===== config.mk =====
export PLATFORM = ihp-sg13g2
export DESIGN_NAME = handshake_scheduler
export DESIGN_NICKNAME = d
export VERILOG_FILES = /design/src/rtl/NetworkPkg.sv /design/src/rtl/handshake_scheduler_counter.sv /design/src/rtl/handshake_scheduler.sv
export SDC_FILE = /design/constraint.sdc
export NUM_CORES = 1
export LEC_CHECK = 0
export CAP_MARGIN = 20
export CORE_MARGIN = 25
export CORE_UTILIZATION = 48
export CTS_CLUSTER_DIAMETER = 200
export DETAILED_ROUTE_END_ITERATION = 12
export DONT_BUFFER_PORTS = 1
export PLACE_DENSITY_LB_ADDON = 0.05
export SKIP_CTS_REPAIR_TIMING = 1
export SYNTH_ARGS = -nofsm -noshare
export SYNTH_HDL_FRONTEND = slang
export SYNTH_SLANG_ARGS = --single-unit

===== constraint.sdc =====
create_clock -name clk -period 1.2 [get_ports clk]
set_clock_uncertainty 0.2 [all_clocks]
set_input_delay 0.24 -clock clk [delete_from_list [all_inputs] [get_ports clk]]
set_output_delay 0.24 -clock clk [all_outputs]
set_load 0.005 [all_outputs]

===== src/rtl/NetworkPkg.sv =====
// Shared handshake packet identifiers and scheduler state encoding.
package NetworkPkg;

  localparam logic PID_ACK = 1'b1;
  localparam logic PID_END = 1'b0;

  typedef enum logic [1:0] {
    IDLE = 2'd0,
    SEND = 2'd1,
    GAP  = 2'd2
  } hnd_sched_state_t;

  // Bits needed to hold max_val, never narrower than min_width.
  function automatic int cnt_width(input int max_val, input int min_width);
    int w;
    w = $clog2(max_val + 1);
    return (w < min_width) ? min_width : w;
  endfunction

endpackage


===== src/rtl/handshake_scheduler_counter.sv =====
// Free-running up counter with synchronous clear and enable.
module handshake_scheduler_counter #(
  parameter int WIDTH = 8
) (
  input  logic             clk,
  input  logic             rst,
  input  logic             clr,
  input  logic             en,
  output logic [WIDTH-1:0] count
);

  always_ff @(posedge clk) begin
    if (rst || clr) begin
      count <= '0;
    end else if (en) begin
      count <= count + WIDTH'(1);
    end
  end

endmodule


===== src/rtl/handshake_scheduler.sv =====
// Schedules ACK and game-end handshake packets onto a single serializer,
// enforcing an idle gap between packets and aborting stalled transmissions.
module handshake_scheduler
  import NetworkPkg::*;
#(
  parameter int GAP_CYCLES  = 16,
  parameter int END_REPEATS = 3,
  parameter int TX_TIMEOUT  = 255
) (
  input  logic       clk,
  input  logic       rst,
  input  logic       game_active,
  input  logic       req_ack,
  input  logic       req_seqNum,
  input  logic       req_end,
  input  logic       tx_ready,
  input  logic       tx_done,
  output logic       tx_start,
  output logic       tx_pid,
  output logic       tx_seqNum,
  output logic       busy,
  output logic [3:0] ack_sent_cnt,
  output logic       tx_timeout_err
);

  localparam int GW = cnt_width(GAP_CYCLES, 1);
  localparam int TW = cnt_width(TX_TIMEOUT, 1);
  localparam int EW = cnt_width(END_REPEATS, 2);

  localparam logic [GW-1:0] GAP_LAST = GW'(GAP_CYCLES - 1);
  localparam logic [TW-1:0] TO_LAST  = TW'(TX_TIMEOUT - 1);
  localparam logic [EW-1:0] END_LOAD = EW'(END_REPEATS);

  hnd_sched_state_t state, state_next;

  logic          pending_ack;
  logic          ack_seq;
  logic [EW-1:0] end_left;
  logic          pending_end;
  logic [GW-1:0] gap_cnt;
  logic [TW-1:0] to_cnt;

  logic eff_end;
  logic eff_ack;
  logic launch;
  logic launch_end;
  logic timeout;
  logic gap_done;
  logic to_en;
  logic to_clr;

  // Handshake: a packet is launched only when the serializer reports
  // tx_ready; tx_start pulses for one cycle and the packet is complete on
  // the tx_done pulse (or abandoned after TX_TIMEOUT SEND cycles).
  assign pending_end = (end_left != '0);
  assign eff_end     = pending_end | req_end;
  assign eff_ack     = pending_ack | req_ack;
  assign launch      = (state == IDLE) && game_active && (eff_end || eff_ack) && tx_ready;
  assign launch_end  = launch && eff_end;
  assign timeout     = (state == SEND) && !tx_done && (to_cnt == TO_LAST);
  assign gap_done    = (gap_cnt == GAP_LAST);
  assign to_en       = (state == SEND) && game_active;
  assign to_clr      = !to_en;

  handshake_scheduler_counter #(
    .WIDTH (TW)
  ) u_timeout_cnt (
    .clk   (clk),
    .rst   (rst),
    .clr   (to_clr),
    .en    (to_en),
    .count (to_cnt)
  );

  always_ff @(posedge clk) begin
    if (rst) begin
      state <= IDLE;
    end else begin
      state <= state_next;
    end
  end

  always_comb begin
    state_next = state;
    if (!game_active) begin
      state_next = IDLE;
    end else begin
      case (state)
        IDLE:    if (launch) state_next = SEND;
        SEND:    if (tx_done || timeout) state_next = GAP;
        GAP:     if (gap_done) state_next = IDLE;
        default: state_next = IDLE;
      endcase
    end
  end

  always_ff @(posedge clk) begin
    if (rst) begin
      tx_start       <= 1'b0;
      tx_pid         <= PID_ACK;
      tx_seqNum      <= 1'b0;
      busy           <= 1'b0;
      ack_sent_cnt   <= '0;
      tx_timeout_err <= 1'b0;
      pending_ack    <= 1'b0;
      ack_seq        <= 1'b0;
      end_left       <= '0;
      gap_cnt        <= '0;
    end else begin
      busy     <= (state_next != IDLE);
      tx_start <= launch;

      // Packet fields are frozen at launch so they stay stable through SEND.
      if (launch) begin
        tx_pid    <= launch_end ? PID_END : PID_ACK;
        tx_seqNum <= launch_end ? 1'b0 : (req_ack ? req_seqNum : ack_seq);
      end

      if (!game_active || state != GAP) begin
        gap_cnt <= '0;
      end else begin
        gap_cnt <= gap_cnt + GW'(1);
      end

      // A new request always wins over the consume on the tx_start cycle.
      if (!game_active) begin
        pending_ack <= 1'b0;
        ack_seq     <= 1'b0;
      end else if (req_ack) begin
        pending_ack <= 1'b1;
        ack_seq     <= req_seqNum;
      end else if (tx_start && tx_pid == PID_ACK) begin
        pending_ack <= 1'b0;
      end else if (timeout && tx_pid == PID_ACK) begin
        pending_ack <= 1'b1;
      end

      if (!game_active) begin
        end_left <= '0;
      end else if (req_end) begin
        end_left <= END_LOAD;
      end else if (tx_start && tx_pid == PID_END && pending_end) begin
        end_left <= end_left - EW'(1);
      end else if (timeout && tx_pid == PID_END && end_left != END_LOAD) begin
        end_left <= end_left + EW'(1);
      end

      if (!game_active) begin
        ack_sent_cnt <= '0;
      end else if (tx_start && tx_pid == PID_ACK) begin
        ack_sent_cnt <= ack_sent_cnt + 4'd1;
      end

      if (!game_active) begin
        tx_timeout_err <= 1'b0;
      end else if (timeout) begin
        tx_timeout_err <= 1'b1;
      end
    end
  end

endmodule


# ---- Word level (Yosys, flattened, before mapping)
# Cells that the tools add are included.
dict set report word_totals {
  regBits 28
  inputBits 8
  out_inout_bits 9
  wordCells 68
}
dict set report op_classes {
  n_addsub 5
  n_eq_ne 6
  muxes 14
  bitwise 4
  n_reduce_logical 27
}
# op count
set ops {}
lappend ops {{$mux 2} 7}
lappend ops {{$logic_and 1x1->1} 13}
lappend ops {{$add 8x1->8 const B} 1}
lappend ops {{$eq 8x8->1 const B} 1}
lappend ops {{$mux 1} 6}
lappend ops {{$pmux 2 s3} 1}
lappend ops {{$reduce_bool 3->1} 2}
lappend ops {{$add 5x1->5 const B} 1}
lappend ops {{$eq 5x4->1 const B} 1}
lappend ops {{$add 4x1->4 const B} 1}
lappend ops {{$logic_or 1x1->1} 4}
lappend ops {{$ne 2x2->1 const B} 2}
lappend ops {{$reduce_bool 2->1} 2}
lappend ops {{$reduce_or 2->1} 2}
lappend ops {{$logic_not 1->1} 3}
lappend ops {{$add 2x1->2 const B} 1}
lappend ops {{$eq 2x1->1 const B} 1}
lappend ops {{$eq 2x2->1 const B} 1}
lappend ops {{$logic_not 2->1} 1}
lappend ops {{$not 1->1} 2}
lappend ops {{$or 1x1->1} 2}
lappend ops {{$sub 2x1->2 const B} 1}

# ---- Logic depth before layout (Yosys ltp)
# Gate-level depths: netlist (run 1).
dict set report depth {
  word_depth 9
  depth_mapped 5
}

# ---- By module
# Synthesis (run 1) repeated with hierarchy kept, for this count alone.
dict set report hier_totals {
  hier_cells 144
  area_unflattened_um2 2487.5
}
# module n_inst cells_each area_per_inst_um2 seq_area_each_um2
set by_module_without_submodules {}
lappend by_module_without_submodules {handshake_scheduler 1 105 1787.2 979.8}
lappend by_module_without_submodules {handshake_scheduler_counter 1 39 700.4 391.9}

# ---- Worst setup path after synthesis (run 1)
# No wires, ideal clock.
dict set report synth_path {
  path_kind {reg-to-reg}
  start {register u_timeout_cnt.count[2]}
  end {register u_timeout_cnt.count[7]}
  setup_time_ps 122
  arrival_time_ps 786
  path_slack_ps 92
  stages_incl_launch_ff 6
  path_buffers 0
  synth_period_minus_slack_ps 1108
  path_cell_list {dfrbpq_1 nand4_1 nor4_2 nand3_1 xor2_1 nor2_1}
}
dict set report synth_via {
  elab_chain_cells 1
}
# element line
set synth_rtl {}
lappend synth_rtl {{from (decl)} handshake_scheduler_counter.sv:9} ;# output logic [WIDTH-1:0] count
lappend synth_rtl {{from (signal assigned)} handshake_scheduler_counter.sv:16} ;# count <= count + WIDTH'(1);
lappend synth_rtl {{$add 8x1->8} handshake_scheduler_counter.sv:16}
# Every way passes these cells.
# A chain may end at the register's enable or synchronous reset.

# ---- Worst setup path in the final report (run 1)
dict set report layout_path {
  start {register u_timeout_cnt.count[0]}
  end {register u_timeout_cnt.count[7]}
}
# The elaborated chain is that of the path after synthesis.

==> flow_metrics.tcl, run 1 <==
set metrics [dict create \
    dpl.hpwl_mm 2.929 \
    die-area_um2 14660 \
    core_um2 4801 \
    dr_wl_metal4_um 20 \
    leakage_nw 127.3 \
    netlist_top_cells_count "dfrbpq_1 (28), nor2_1 (21), nand2_1 (12)" \
    syn_area_um2 2424 \
    design_area_um2 2907 \
    finalHoldViolCount 0 \
    grt_use_metal2 0.08859 \
    cts_sinks 28 \
    gp_congestion 0.5135 \
    grt_pass1_wl_mm 5.558 \
    cts.htree.levels 2 \
    start_kind "register" \
    grt_max_degree 9 \
    synth_top_area_frac 0.5659 \
    ys_seq_area_frac 0.5659 \
    tns_ns 0 \
    vias_per_cell 5.239 \
    tap_cells 0 \
    slew_viol_final 0 \
    avgSynthCellArea_um2 17.69 \
    outcome "finished clean" \
    die_w_um 121.1 \
    root_buffer "buf_4" \
    grt_use_total 0.03591 \
    worst_slack_ns 0.02678 \
    use_metal3 0.05838 \
    ys_warn_count 1 \
    wl_metal3_mm 1.589 \
    insertion_delay_ns 0.20 \
    gr-max-usage-layer "Metal2" \
    ant_nets 0 \
    drive_above_1_share 0.09574 \
    yosys_register_bits 28 \
    ir_worst_vdd_v 0.004515 \
    worstPathCellList "nand4_1 > nor4_2 > nand3_1 > xor2_1 > nor2_1" \
    via_count 985 \
    max_stage_delay_ns 0.20 \
    end_kind "register" \
    cp_num_buf_inv 0 \
    drv_fanout 0 \
    start_util 0.5049 \
    place_ws_ns 0.001232 \
    hold_class "in2reg" \
    drc_errors 0 \
    routed_wl_mm 3.718 \
    syn_inst 137 \
    synth.top_cells.by_area "dfrbpq_1 (57%), nor2_1 (6.3%), xor2_1 (5.4%)" \
    syn2layout_area_growth_pct 19.91 \
    antenna_found_initial 0 \
    max_cap_violations 0 \
    post-synth-top-count-cell "dfrbpq_1" \
    fin_crit_ns 1.173 \
    dr.pass1.iters 3 \
    synth_flop_cell "dfrbpq_1" \
    final_util 0.6054 \
    grt_overflow 0 \
    path_class "reg2reg" \
    die_h_um 121.1 \
    max_freq_ghz 0.8524 \
    critPathTopFamily "simple AND/OR/NAND/NOR gates" \
    dr.first_iter.drc_count 31 \
    clk_transition_reported_paths_ns 0.05 \
    wl_per_cell_um 19.78 \
    grt_pass1_vias 928 \
    critPathArrivalTime_ns 1.05 \
    rsz0062_at_grt "yes" \
    whs_ns 0.01897 \
    port_buffers 0 \
    min_period_over_period 0.9777 \
    cts_buffer_depth 2 \
    place_area_um2 2678 \
    relSlewSlack 0.9205 \
    numCtsBuffers 5 \
    ios 17 \
    cp_max_fo 3 \
    worst_pin_slew_ns 0.1993 \
    drt-metal2-wl_mm 2.108 \
    synth_largest_area_cell "dfrbpq_1" \
    cp_slowest_cell "dfrbpq_2" \
    cts_tree "done" \
    gr-usage-metal4 0 \
    setup_viol_count_final 0 \
    synth_cell_types 26 \
    insertedDiodeCount 0 \
    rows 18 \
    critPathRequiredTime_ns 1.08 \
    layout.nets 198 \
    power_density_nw_per_um2 578.6 \
]
## kinds of logic after synthesis
| logic type | synth area share |
|---|---|
| compound gates | 0.06737 |
| flops | 0.5659 |
| other cells | 0.002994 |
| simple gates | 0.2567 |
| buf+inv | 0.01722 |
| xor+xnor | 0.08982 |
## metrics by stage
| step | cells | total power [mW] |
|---|---|---|
| 6_report | 188 | 1.682 |
| 3_3_place_gp | 172 | 1.342 |
| 4_1_cts | 177 | 1.678 |
| 3_5_place_dp | 172 | 1.343 |
| 5_1_grt | 188 | 1.740 |
| 2_1_floorplan | 164 | 1.329 |
## report_power, final
part	total, mW	internal [mW]	switching (mW)
Combinational	0.0651	0.0276	0.0375
Clock	0.340	0.154	0.185
Sequential	1.28	1.27	0.00699
## final cells by class
| class | instances | area (um^2) |
|---|---|---|
| Timing Repair Buffer | 21 | 206.8 |
| Tie cell | 28 | 203.2 |
| Sequential cell | 28 | 1383 |
| Inverter | 5 | 27.22 |
| Fill cell | 267 | 1894 |
| Clock buffer | 5 | 72.58 |
| Multi-Input combinational cell | 101 | 1014 |
## per-layer routing
metal   up-vias  share of wire
Metal1      554              -
Metal2      421           0.57
Metal3       10           0.43
Metal5        -              0
Metal4        0         0.0054
## worst reg2reg max path: stages (launching register included)
cell,delay [ns]
dfrbpq_2,0.20
nand4_1,0.17
nor4_2,0.20
nand3_1,0.12
xor2_1,0.12
nor2_1,0.06
## worst paths after layout
| check | cells past startpoint | slack, ns | startpoint | to |
|---|---|---|---|---|
| hold reg to reg | 2 | 0.11 | ack_seq | ack_seq |
| setup reg to reg | 5 | 0.03 | u_timeout_cnt.count[0] | u_timeout_cnt.count[7] |
| hold / removal | 2 | 0.02 | req_ack | pending_ack |
| setup / recovery | 5 | 0.03 | u_timeout_cnt.count[0] | u_timeout_cnt.count[7] |
## state kept, by name, summed over array words and instances (netlist names)
signal,cells
state,2
busy,1
tx_timeout_err,1
tx_start,1
tx_seqNum,1
gap_cnt,5
u_timeout_cnt.count,8
pending_ack,1
ack_sent_cnt,4
tx_pid,1
ack_seq,1
end_left,2
## layout by cell type (no fill, tap or decap), types with 2 or more instances in the layout
| cell type | count |
|---|---|
| nor3_2 | 2 |
| dlygate4sd3_1 | 6 |
| buf_1 | 15 |
| nor3_1 | 2 |
| inv_1 | 5 |
| dfrbpq_2 | 6 |
| o21ai_1 | 6 |
| nor4_2 | 2 |
| nand2_1 | 11 |
| xnor2_1 | 6 |
| nor2b_1 | 2 |
| dfrbpq_1 | 22 |
| nand4_1 | 3 |
| nand3_1 | 8 |
| xor2_1 | 9 |
| tiehi | 28 |
| a21oi_1 | 9 |
| nand2b_1 | 4 |
| or2_1 | 3 |
| buf_4 | 5 |
| and2_1 | 5 |
| nor2_1 | 21 |
(Power assumes the default switching activity.)
==> inputs of run 2 (changes only) <==
- clock period: 1.2 -> 1.4 ns (I/O delays scaled with it)
==> run 2 against run 1 <==
Compared with the run above:
- final cell count is 8.5% lower
- critical path type unchanged
- die area stayed put
- largest power group unchanged
- via count is 4.1% lower
- first-iteration DRC count is 55% higher
- routed wire length is 0.32% higher
- maximum frequency is 7.3% lower
- global-route usage is 0.23 points higher
- critical path depth stayed put
- register-to-register slack better by 0.11 ns
- sequential power is 15% lower
- sequential cell count stayed put
- clock-buffer cell count stayed put
==> flow_metrics.tcl, run 2 (same netlist as run 1, synthesis figures left out) <==
set metrics [dict create \
    drc_errors 0 \
    hold_class "in2reg" \
    die-area_um2 14660 \
    cts_buffer_depth 2 \
    wl_metal3_mm 1.625 \
    finalHoldViolCount 0 \
    wl_per_cell_um 21.69 \
    insertedDiodeCount 0 \
    antenna_found_initial 0 \
    core_um2 4801 \
    stdcell_count 172 \
    syn2layout_area_growth_pct 12.72 \
    critPathTopFamily "simple AND/OR/NAND/NOR gates" \
    via_count 945 \
    layout.nets 182 \
    die_h_um 121.1 \
    dr.first_iter.drc_count 48 \
    tns_ns 0 \
    rows 18 \
    design_area_um2 2732 \
    largest_register_ff_count 8 \
    min_period_over_period 0.9039 \
    drt-metal2-wl_mm 2.091 \
    design_power_total_mw 1.431 \
    grt_max_degree 9 \
    ant_nets 0 \
    max_freq_ghz 0.7902 \
    reg_top3 "u_timeout_cnt.count x8, gap_cnt x5, ack_sent_cnt x4" \
    drv_fanout 0 \
    final_cell_mix "dfrbpq_1 (28), tiehi (28), nor2_1 (21), nand2_1 (12)" \
    grt_use_total 0.03826 \
    top_layer "Metal4" \
    cts_tree "done" \
    end_kind "register" \
    dp.cells 165 \
    rsz0062_at_grt "no" \
    cp_slowest_cell "dfrbpq_1" \
    numCtsBuffers 5 \
    worstPathCellList "nand4_1 > nor4_2 > nand3_1 > xor2_1 > nor2_1" \
    max_cap_violations 0 \
    fin_crit_ns 1.265 \
    cp_num_buf_inv 0 \
    cts_sinks 28 \
    ios 17 \
    routed_wl_mm 3.730 \
    worst_slack_ns 0.1345 \
    grt_pass1_vias 1008 \
    clk_transition_reported_paths_ns 0.05 \
    top_register "u_timeout_cnt.count" \
    start_kind "register" \
    insertion_delay_ns 0.20 \
    max_stage_delay_ns 0.24 \
    outcome "finished clean" \
    critPathArrivalTime_ns 1.14 \
    start_util 0.5049 \
    cp_max_fo 5 \
    critPathRequiredTime_ns 1.28 \
    place_ws_ns 0.1471 \
    dr.pass1.iters 4 \
    worst_pin_slew_ns 0.2195 \
    grt_pass1_wl_mm 5.932 \
    root_buffer "buf_4" \
    setup_viol_count_final 0 \
    slew_viol_final 0 \
    power_density_nw_per_um2 523.7 \
    die_w_um 121.1 \
    leakage_nw 138.1 \
    path_class "reg2reg" \
    gp_congestion 0.5109 \
    port_buffers 0 \
    grt_overflow 0 \
    cts.htree.levels 2 \
    relSlewSlack 0.9124 \
    vias_per_cell 5.494 \
    dr_wl_metal4_um 12 \
    drive_above_1_share 0.05814 \
    ir_worst_vdd_v 0.004566 \
    dpl.hpwl_mm 2.975 \
    place_area_um2 2627 \
    tap_cells 0 \
]
## run 2: per-layer routing
metal	track usage	up-vias
Metal1	-	519
Metal4	0	0
Metal5	0	-
Metal3	0.06113	4
Metal2	0.09578	422
## run 2: path summary, 6_finish.rpt
path,from,endpoint,slack [ns],depth (start not counted)
max reg2reg,u_timeout_cnt.count[2],u_timeout_cnt.count[7],0.13,5
min reg2reg,ack_seq,ack_seq,0.11,2
min,req_ack,ack_seq,0.02,2
max,u_timeout_cnt.count[2],u_timeout_cnt.count[7],0.13,5
## run 2: final cells by class
class | count | area [um^2]
fillers | 263 | 2068
multi-input cells | 101 | 1003
flip-flops and latches | 28 | 1372
tie cells | 28 | 203.2
repair buffers | 5 | 54.43
inverters | 5 | 27.22
clock buffers | 5 | 72.58
## run 2: per-stage QoR
| stage | hold slack (ns) | util |
|---|---|---|
| floorplan | 0.06930 | - |
| global placement | 0.09922 | 0.5472 |
| detailed placement | 0.1006 | 0.5472 |
| CTS | -0.07406 | 0.5624 |
| global route | 0.01310 | 0.5692 |
| finish | 0.01580 | 0.5692 |
## run 2: power breakdown
group | switching, mW | internal, mW
Sequential | 0.00760 | 1.09
Clock | 0.160 | 0.132
Combinational | 0.0279 | 0.0158
==> inputs of run 3 (changes only) <==
- SETUP_SLACK_MARGIN: unset -> 0.2
==> run 3 against run 2 <==
Compared with the run above:
- hold slack gained 0.00064 ns
- worst setup slack improved by 0.084 ns
- register-to-register slack improved by 0.08 ns
- final cell count grew 5.8%
- critical path depth is the same
- total power increased by 0.22%
- maximum frequency grew 7.1%
- clock-buffer cell count is the same
- largest power group unchanged
- sequential share of layout area decreased by 1.3 points
- largest cell class unchanged
==> flow_metrics.tcl, run 3 (same netlist as run 1, synthesis figures left out) <==
set metrics [dict create \
    root_buffer "buf_4" \
    routed_wl_mm 3.914 \
    worstHoldEndpoint "ack_seq" \
    largest_register_ff_count 8 \
    wl_metal3_mm 1.681 \
    drt-metal2-wl_mm 2.192 \
    reg_top3 "u_timeout_cnt.count x8, gap_cnt x5, ack_sent_cnt x4" \
    start_util 0.5049 \
    outcome "finished clean" \
    syn2layout_area_growth_pct 16.62 \
    critPathArrivalTime_ns 1.06 \
    grt_overflow 0 \
    critPathTopFamily "simple AND/OR/NAND/NOR gates" \
    design_area_um2 2827 \
    drv_fanout 0 \
    r2r_cells 5 \
    relSlewSlack 0.9150 \
    die-area_um2 14660 \
    start_kind "register" \
    dr.pass1.iters 4 \
    die_w_um 121.1 \
    r2r_slack_ns 0.22 \
    ant_nets 0 \
    cts_buffer_depth 2 \
    dr_wl_metal4_um 40 \
    layout.nets 192 \
    cp_num_buf_inv 0 \
    via_count 983 \
    cts_sinks 28 \
    tns_ns 0 \
    fin_crit_ns 1.182 \
    core_um2 4801 \
    critPathRequiredTime_ns 1.28 \
    gp_congestion 0.5109 \
    max_freq_ghz 0.8460 \
    cts.htree.levels 2 \
    final_cell_mix "tiehi (28), dfrbpq_1 (22), nor2_1 (21), buf_1 (12), nand2_1 (11)" \
    layout_commonest_cell "tiehi" \
    grt_max_degree 9 \
    top_register "u_timeout_cnt.count" \
    wl_per_cell_um 21.51 \
    grt_pass1_wl_mm 5.932 \
    min_period_over_period 0.8443 \
    worst_pin_slew_ns 0.2131 \
    worstPathCellList "nand4_1 > nor4_2 > nand3_1 > xor2_1 > nor2_1" \
    hold_depth 2 \
    die_h_um 121.1 \
    ir_worst_vdd_v 0.004600 \
    port_buffers 0 \
    finalHoldViolCount 0 \
    setup_viol_count_final 0 \
    hold_class "in2reg" \
    rsz0062_at_grt "yes" \
    grt_use_total 0.03826 \
    dr.first_iter.drc_count 56 \
    place_area_um2 2627 \
    drc_errors 0 \
    rows 18 \
    antenna_found_initial 0 \
    max_cap_violations 0 \
    power_density_nw_per_um2 507.3 \
    fill_cells 264 \
    path_class "reg2reg" \
    design_power_total_mw 1.434 \
    leakage_nw 132.4 \
    end_kind "register" \
    numCtsBuffers 5 \
    grt_pass1_vias 1008 \
    tap_cells 0 \
    slew_viol_final 0 \
    ios 17 \
    insertion_delay_ns 0.20 \
    cts_tree "done" \
    hold_path_startpoint "req_ack" \
    dp.cells 165 \
    clk_transition_reported_paths_ns 0.05 \
    insertedDiodeCount 0 \
    cp_slowest_cell "dfrbpq_2" \
    drive_above_1_share 0.1044 \
    r2r-end "u_timeout_cnt.count[7]" \
    dpl.hpwl_mm 2.975 \
    vias_per_cell 5.401 \
    r2r_start "u_timeout_cnt.count[0]" \
    cp_max_fo 3 \
    stdcell_count 182 \
    max_stage_delay_ns 0.20 \
]
[run 3: worst reg2reg max path, delay by kind of cell (launching register included)]
kind,cells,stage delay [ns]
XOR/XNOR,1,0.12
AND/OR/NAND/NOR,4,0.54
flip-flops,1,0.20
[run 3: worst max-delay path by stage]
| stage | start | endpoint | slack, ns | depth (start not counted) |
|---|---|---|---|---|
| after global placement | game_active | state[0] | 0.19 | 5 |
| after detailed placement | u_timeout_cnt.count[2] | u_timeout_cnt.count[7] | 0.15 | 5 |
| final | u_timeout_cnt.count[0] | u_timeout_cnt.count[7] | 0.22 | 5 |
| after CTS | u_timeout_cnt.count[2] | u_timeout_cnt.count[7] | 0.13 | 5 |
| after global routing | u_timeout_cnt.count[0] | u_timeout_cnt.count[7] | 0.12 | 5 |
| after floorplan | game_active | u_timeout_cnt.count[7] | 0.29 | 5 |
[run 3: area by class of cell]
cell class / instances / area (um^2) / share of cell area
clock buffers: 5 / 72.58 / 0.02567
inverters: 5 / 27.22 / 0.009628
flip-flops and latches: 28 / 1383 / 0.4891
multi-input cells: 101 / 1012 / 0.3582
tie cells: 28 / 203.2 / 0.07189
repair buffers: 15 / 128.8 / 0.04557
[run 3: per-stage QoR]
| stage | setup WS, ns | util | hold WS, ns |
|---|---|---|---|
| floorplan | 0.2893 | - | 0.06930 |
| global route | 0.1173 | 0.5888 | 0.01310 |
| finish | 0.2180 | 0.5888 | 0.01644 |
| global placement | 0.1898 | 0.5472 | 0.09922 |
| CTS | 0.1314 | 0.5624 | -0.07406 |
| detailed placement | 0.1471 | 0.5472 | 0.1006 |
[run 3: routing by layer]
| metal | GRT usage | part of all wire |
|---|---|---|
| Metal2 | 0.09578 | 0.56 |
| Metal3 | 0.06113 | 0.43 |
| Metal4 | 0 | 0.010 |
| Metal5 | 0 | 0 |
[run 3: where the power goes]
group          switching (mW)  total (mW)  internal (mW)
clock                   0.161       0.294          0.132
sequential            0.00747        1.10           1.09
combinational          0.0285      0.0445         0.0160
